==> config.mk <==
export PLATFORM = asap7
export DESIGN_NAME = sync_gray_ptr_level
export DESIGN_NICKNAME = d
export VERILOG_FILES = /design/src/rtl/sync_gray_ptr_level.sv
export SDC_FILE = /design/constraint.sdc
export NUM_CORES = 1
export LEC_CHECK = 0
export BUFFER_PORTS_ARGS = -buffer_cell BUFx3_ASAP7_75t_R
export CELL_PAD_IN_SITES_DETAIL_PLACEMENT = 0
export CELL_PAD_IN_SITES_GLOBAL_PLACEMENT = 2
export CORE_MARGIN = 0.75
export CORE_UTILIZATION = 31
export CORNER = BC
export CTS_BUF_LIST = BUFx16f_ASAP7_75t_R
export CTS_CLUSTER_SIZE = 10
export DETAILED_ROUTE_END_ITERATION = 10
export GPL_TIMING_DRIVEN = 1
export PLACE_DENSITY_LB_ADDON = 0.1
export SLEW_MARGIN = 20
export SYNTH_ARGS = -nofsm -noshare
export SYNTH_HDL_FRONTEND = slang
export SYNTH_SLANG_ARGS = --single-unit
==> constraint.sdc <==
# times in ps, capacitances in fF
create_clock -name r_clk_i -period 290 [get_ports r_clk_i]
set_clock_uncertainty 15 [all_clocks]
set_input_delay 43.5 -clock r_clk_i [delete_from_list [all_inputs] [get_ports r_clk_i]]
set_output_delay 43.5 -clock r_clk_i [all_outputs]
set_load 3 [all_outputs]
==> src/rtl/sync_gray_ptr_level.sv <==
// Read-domain side of the async FIFO: synchronises the Gray write pointer,
// converts it to binary and derives fill level, empty flags and sticky debug errors.
module sync_gray_ptr_level #(
  parameter int ADDR_SIZE   = 8,
  parameter int SYNC_STAGES = 2,
  parameter int AE_THRESH   = 4
) (
  input  logic               r_clk_i,
  input  logic               r_rst_i,
  input  logic [ADDR_SIZE:0] w_ptr_gray_i,
  input  logic [ADDR_SIZE:0] r_ptr_bin_i,
  input  logic               err_clr_i,
  output logic [ADDR_SIZE:0] r_w_ptr_gray_o,
  output logic [ADDR_SIZE:0] r_w_ptr_bin_o,
  output logic [ADDR_SIZE:0] level_o,
  output logic               empty_o,
  output logic               almost_empty_o,
  output logic               ptr_valid_o,
  output logic               gray_err_o,
  output logic               level_err_o
);

  localparam int PW = ADDR_SIZE + 1;
  localparam logic [PW-1:0] DEPTH      = PW'(2 ** ADDR_SIZE);
  localparam logic [PW-1:0] AE_LIMIT   = PW'(AE_THRESH);
  localparam logic [2:0]    FLUSH_LAST = 3'(SYNC_STAGES + 1);

  if ((SYNC_STAGES < 2) || (SYNC_STAGES > 4)) begin : g_bad_stages
    $error("sync_gray_ptr_level: SYNC_STAGES must be 2..4");
  end
  if ((AE_THRESH < 0) || (AE_THRESH > (2 ** ADDR_SIZE))) begin : g_bad_thresh
    $error("sync_gray_ptr_level: AE_THRESH must be 0..2**ADDR_SIZE");
  end

  function automatic logic [PW-1:0] gray2bin(input logic [PW-1:0] g);
    logic [PW-1:0] b;
    b[PW-1] = g[PW-1];
    for (int i = PW - 2; i >= 0; i--) begin
      b[i] = b[i+1] ^ g[i];
    end
    return b;
  endfunction

  // True when more than one bit differs between a and b.
  function automatic logic multi_bit_change(input logic [PW-1:0] a, input logic [PW-1:0] b);
    logic [PW-1:0] x;
    logic          seen;
    logic          multi;
    x     = a ^ b;
    seen  = 1'b0;
    multi = 1'b0;
    for (int i = 0; i < PW; i++) begin
      multi = multi | (seen & x[i]);
      seen  = seen | x[i];
    end
    return multi;
  endfunction

  logic [PW-1:0] sync_q [SYNC_STAGES];
  logic [PW-1:0] sync_d [SYNC_STAGES];
  logic [PW-1:0] prev_q, prev_d;
  logic [PW-1:0] bin_q, bin_d;
  logic [2:0]    flush_q, flush_d;
  logic          valid_q, valid_d;
  logic          gray_err_q, gray_err_d;
  logic          level_err_q, level_err_d;
  logic [PW-1:0] level_s;

  // Modulo subtraction: the extra wrap bit makes pointer wrap-around transparent.
  always_comb begin
    level_s = bin_q - r_ptr_bin_i;
  end

  always_comb begin
    sync_d[0] = w_ptr_gray_i;
    for (int k = 1; k < SYNC_STAGES; k++) begin
      sync_d[k] = sync_q[k-1];
    end
    prev_d = sync_q[SYNC_STAGES-1];
    bin_d  = gray2bin(sync_q[SYNC_STAGES-1]);
    if (flush_q == FLUSH_LAST) begin
      flush_d = flush_q;
    end else begin
      flush_d = flush_q + 3'd1;
    end
    valid_d     = (flush_d == FLUSH_LAST);
    // Set has priority over clear when both happen on the same edge.
    gray_err_d  = (valid_q & multi_bit_change(sync_q[SYNC_STAGES-1], prev_q))
                | (gray_err_q & ~err_clr_i);
    level_err_d = (valid_q & (level_s > DEPTH)) | (level_err_q & ~err_clr_i);
  end

  always_ff @(posedge r_clk_i) begin
    if (!r_rst_i) begin
      for (int k = 0; k < SYNC_STAGES; k++) begin
        sync_q[k] <= {PW{1'b0}};
      end
      prev_q      <= {PW{1'b0}};
      bin_q       <= {PW{1'b0}};
      flush_q     <= 3'd0;
      valid_q     <= 1'b0;
      gray_err_q  <= 1'b0;
      level_err_q <= 1'b0;
    end else begin
      for (int k = 0; k < SYNC_STAGES; k++) begin
        sync_q[k] <= sync_d[k];
      end
      prev_q      <= prev_d;
      bin_q       <= bin_d;
      flush_q     <= flush_d;
      valid_q     <= valid_d;
      gray_err_q  <= gray_err_d;
      level_err_q <= level_err_d;
    end
  end

  assign r_w_ptr_gray_o = sync_q[SYNC_STAGES-1];
  assign r_w_ptr_bin_o  = bin_q;
  assign level_o        = level_s;
  assign ptr_valid_o    = valid_q;
  assign empty_o        = (level_s == {PW{1'b0}}) | ~valid_q;
  assign almost_empty_o = (level_s <= AE_LIMIT) | ~valid_q;
  assign gray_err_o     = gray_err_q;
  assign level_err_o    = level_err_q;

endmodule

Word level (Yosys, flattened, before mapping)
Memory sizes are Yosys's and may differ from the RTL's.
Index checks and enable logic that the tools add are counted.
{ "totals": {"output_inout_bits": 32, "latch_bits": 0, "ff_bits": 24, "memories": 1, "inputBits": 21, "rom_bits": 0, "mem_bits_rw": 18} }
{ "memory_table": {"columns": ["name", "depth", "word_bits", "read_ports", "rd_ports_with_merged_regs", "wr", "line", "rtl"], "rows": [
  ["sync_q", 2, 9, 2, 0, 2, "59", "logic [PW-1:0] sync_q [SYNC_STAGES];"]
]} }
{ "op_classes": {"multipliers": 0, "div": 0, "n_bitwise": 43, "muxes": 5, "addsub": 2, "n_lt_le_gt_ge": 2, "eq_ne": 2, "shift": 0, "n_reduce_logical": 1} }
{ "ops": {"columns": ["op", "n"], "rows": [
  ["bitwise OR 1 bit", 20],
  ["two-way mux 9 bit", 2],
  ["AND 1 bit", 12],
  ["> comparator 9 bit (second input constant)", 1],
  ["less-or-equal comparator 9 x 3 -> 1 bit (second input constant)", 1],
  ["logical NOT 9 bit", 1],
  ["subtractor 9 bit", 1],
  ["XOR 9 bit", 1],
  ["XOR 1 bit", 8],
  ["== test 3 x 2 -> 1 bit (second input constant)", 2],
  ["adder 3 x 1 -> 3 bit (second input constant)", 1],
  ["two-way mux 3 bit", 1],
  ["two-way mux 1 bit", 2],
  ["inverter 1 bit", 2]
]} }

Longest topological paths before layout
{ "depth": {"ltp_word": 12, "mapped_depth": 9, "depth_no_buf": 8} }

Worst setup path after synthesis
Ideal clock, no wire load.
{ "synth_path": {"kind": "reg-to-output", "startpoint": "register bin_q[0], in the netlist r_w_ptr_bin_o[0]", "endpoint": "output almost_empty_o", "arrival_ps": 244.9, "t_required_ps": 231.5, "setup_slack_ps": -13.4, "path_stages_with_launch": 10, "cell_sequence": "DFFHQNx1 > AND2x2 > FAx1 > MAJx2 > AO221x1 > OA211x2 > OR4x1 > BUFx2 > OR5x1 > NAND2x1"} }
{ "synth_via": {"elab_chain_cells": 3} }
{ "synth_rtl": {"columns": ["element", "line", "rtl"], "rows": [
  ["start: declaration", "62", "logic [PW-1:0] bin_q, bin_d;"],
  ["start signal: assignment", "99", "bin_q <= {PW{1'b0}};"],
  ["start signal: assignment", "109", "bin_q <= bin_d;"],
  ["subtractor 9 bit", "71", "level_s = bin_q - r_ptr_bin_i;"],
  ["named net level_o[8]", "15", "output logic [ADDR_SIZE:0] level_o,"],
  ["less-or-equal comparator 9 x 3 -> 1 bit", "122", "assign almost_empty_o = (level_s <= AE_LIMIT) | ~valid_q;"],
  ["bitwise OR 1 bit", "122", null],
  ["end: declaration", "17", "output logic almost_empty_o,"]
]} }
The timed path passes the listed nets, and every way through them passes these cells.

Final worst setup path
{ "layout_path": {"startpoint": "register bin_q[1], in the netlist r_w_ptr_bin_o[1]", "endpoint": "output empty_o"} }
{ "layout_via": {"elab_chain_cells": 3} }
{ "layout_rtl": {"columns": ["element", "line", "rtl"], "rows": [
  ["subtractor 9 bit", "71", null],
  ["logical NOT 9 bit", "121", "assign empty_o = (level_s == {PW{1'b0}}) | ~valid_q;"],
  ["bitwise OR 1 bit", "121", null],
  ["end: declaration", "16", "output logic empty_o,"]
]} }
No other way between the ends.

==> results.sh <==
export IMPL_clock_sinks=41
export IMPL_rows=35
export IMPL_finalCritPeriodShare_pct=112
export IMPL_worstSetupEndpointType="output port"
export IMPL_slowest_stage="DFFHQNx2"
export IMPL_clkTransAtPathRegs_ps=8
export IMPL_synth_warnings=1
export IMPL_synth_commonest_cells="41 x DFFHQNx1, 35 x INVx1, 27 x AND2x2"
export IMPL_drc=0
export IMPL_track_usage_pct=4.81
export IMPL_p_per_area_nw_per_um2=18300
export IMPL_synth_cell_types=27
export IMPL_regToRegEndpoint="level_err_o$_SDFF_PN0_"
export IMPL_h_tree_depth=2
export IMPL_period_needed_ps=324
export IMPL_vias=1773
export IMPL_synthFlopType="DFFHQNx1"
export IMPL_tightest_slew_ps=58.6
export IMPL_fin_ws_ps=-34.0
export IMPL_design_area_um2=38.6
export IMPL_setup_viol=3
export IMPL_ff2ff_setup_slack_ps=8
export IMPL_final_nets=306
export IMPL_die_w_um=11.2
export IMPL_synth_most_common_cell="DFFHQNx1"
export IMPL_via_per_inst=5.01
export IMPL_die_h_um=11.2
export IMPL_netlist_instances=215
export IMPL_io_buffers=52
export IMPL_setup_tns_ps=-76.2
export IMPL_place_inst=343
export IMPL_cts_tree="built"
export IMPL_total_power_mw=0.705
export IMPL_r2r_start="r_w_ptr_bin_o[1]$_SDFF_PN0_"
export IMPL_synth_top_area_cell="DFFHQNx1"
export IMPL_clock_latency_ps=31
export IMPL_final_max_slew_viol_count=0
export IMPL_crit_fanout=4
export IMPL_first_iter_violations=52
export IMPL_start_util_pct=31.9
export IMPL_routedWlPerCell_um=1.32
export IMPL_nFillCells=470
export IMPL_ant_nets=0
export IMPL_design_die_area_um2=125
export IMPL_maxCapViolCount=0
export IMPL_place_area_um2=36.4
export IMPL_worstSetupEndpoint="empty_o"
export IMPL_holdBufCountCts=0
export IMPL_fin_cells=354
export IMPL_grt_pass1_vias=1765
export IMPL_path_cells="BUFx3 > AO211x2 > OA211x2 > OA21x2 > OA21x2 > XNOR2x2 > OR5x1 > OAI21x1 > BUFx3"
export IMPL_fmax_ghz=3.09
export IMPL_hp_class="primary input to flop"
export IMPL_async_flop_share_pct=0
export IMPL_firstDrtPassIters=3
export IMPL_core_um2=91.3
export IMPL_wl_m3_um=215
export IMPL_relSlewSlack_pct=81.7
export IMPL_hold_start="w_ptr_gray_i[7]"
export IMPL_grt_overflow_total=0
export IMPL_synth_top_area_share_pct=41.0
export IMPL_hold_violations=0
export IMPL_worstSetupPathType="flop to output port"
export IMPL_final_util_pct=42.2
export IMPL_crit_arrival_ps=266
export IMPL_cpPeakStageDelay_ps=49
export IMPL_avgSynthCellArea_um2=0.136
export IMPL_ys_seq_area_share_pct=41.0
export IMPL_worstPathRequired_ps=232
export IMPL_wl_m2_um=197
export IMPL_cp_start_kind="flop"
export IMPL_synth_area_top_cells="DFFHQNx1 41%, XNOR2x2 14%, AND2x2 8.1%"
export IMPL_m4_length_um=31
export IMPL_wirelength_um=467
export IMPL_cts_path_max_buffers=2
export IMPL_drive_above_1_share_pct=54.9
export IMPL_numCtsBuffers=5
export IMPL_root_buffer="BUFx16f"
export IMPL_grt_max_degree=33
export IMPL_gp_congestion=0.500
export IMPL_area_delta_synth_final_pct=32.2
export IMPL_place_hpwl_um=384
export IMPL_critPathLaunch="r_w_ptr_bin_o[1]$_SDFF_PN0_"
export IMPL_syn_num_nets=237
export IMPL_grt_first_pass_wirelength_um=771
export IMPL_r2r_cells=10
export IMPL_leakage_nw=26.9
export IMPL_top_level_ports=53
export IMPL_diodes=0
export IMPL_rsz0062_at_grt="yes"
export IMPL_synth_seq_cells=41
export IMPL_ir_drop_mv=5.11
export IMPL_synth_area_um2=29.2
export IMPL_outcome="finished, violations left"
export IMPL_violations="setup timing"
## logic make-up (layout without fill, tap and decap cells)
group	count (synthesis)	count (layout)	synth area share, %
adder cells (fa/ha/maj)	8	8	3.85
buffers and inverters	42	111	7.00
AND/OR/NAND/NOR	69	69	20.9
flip-flops	41	41	41.0
AO/OA/AOI/OAI	23	23	9.60
XOR/XNOR	32	32	17.6
## through the flow
step	setup slack, ps	hold slack (ps)
5_1_grt	-42.1	6.92
3_5_place_dp	-18.9	18.1
3_3_place_gp	-17.1	18.0
4_1_cts	-34.1	7.92
2_1_floorplan	-13.4	17.8
6_report	-34.0	8.32
## worst min-delay path by stage
stage / endpoint / depth (start not counted)
after global placement: sync_q[0][10]$_SDFF_PN0_ / 1
after global routing: sync_q[0][1]$_SDFF_PN0_ / 2
final: sync_q[0][7]$_SDFF_PN0_ / 2
after floorplan: sync_q[0][10]$_SDFF_PN0_ / 1
after CTS: sync_q[0][1]$_SDFF_PN0_ / 2
after detailed placement: sync_q[0][17]$_SDFF_PN0_ / 1
## power breakdown
group / total [mW] / internal [mW] / leakage, nW / switching, mW
combinational: 0.221 / 0.129 / 18.5 / 0.0917
clock: 0.241 / 0.159 / 1.68 / 0.0820
sequential: 0.243 / 0.232 / 6.67 / 0.0115
## state kept, by name, summed over array words and instances, names as in the netlist
register and flops:
level_err_o 1, gray_err_o 1, ptr_valid_o 1, flush_q 3, prev_q 9, sync_q 18
r_w_ptr_bin_o 8
## placed cells by master (no fill, tap or decap), types with 5 or more instances in the layout
cell,Yosys,final
BUFx16f,0,5
NAND2x1,5,5
MAJx2,7,7
AND2x2,27,27
NOR2x1,13,13
DFFHQNx1,41,40
INVx1,35,36
OR3x1,6,6
AND3x1,11,11
XNOR2x2,26,26
XOR2x2,5,5
BUFx3,0,67
## repair_timing
item / in CTS / in global routing
setup buffers: 2 / 2
pin swaps: 1 / 0
resized for setup: 3 / 2
hold endpoints to repair: 0 / 0
setup endpoints to repair: 4 / 4
## cell type report
class                      instances  area (um^2)  share of cell area [%]
clock buffer                       5         1.60                    4.16
clock inverter                     2        0.102                   0.265
inverter                          35         1.53                    3.97
multi-input combinational        132         15.2                    39.3
sequential                        41         12.0                    31.0
tap                               70         2.04                    5.29
timing repair buffer              69         6.15                    15.9
## per-layer routing
metal,global-route usage (%),part of all wire (%)
M4,2.08,6.6
M3,9.59,46
M2,10.1,42
M6,0,0
M7,0,0
M5,1.76,4.9
## critical path: cells and delay by family, from the launching register on
family,cells,cell delay [ps]
buffers and inverters,2,34
xor gates and xnor gates,1,20
DFF,1,49
AOI/OAI and AO/OA,5,92
and+or+nand+nor,1,37
(Power assumes the default switching activity.)
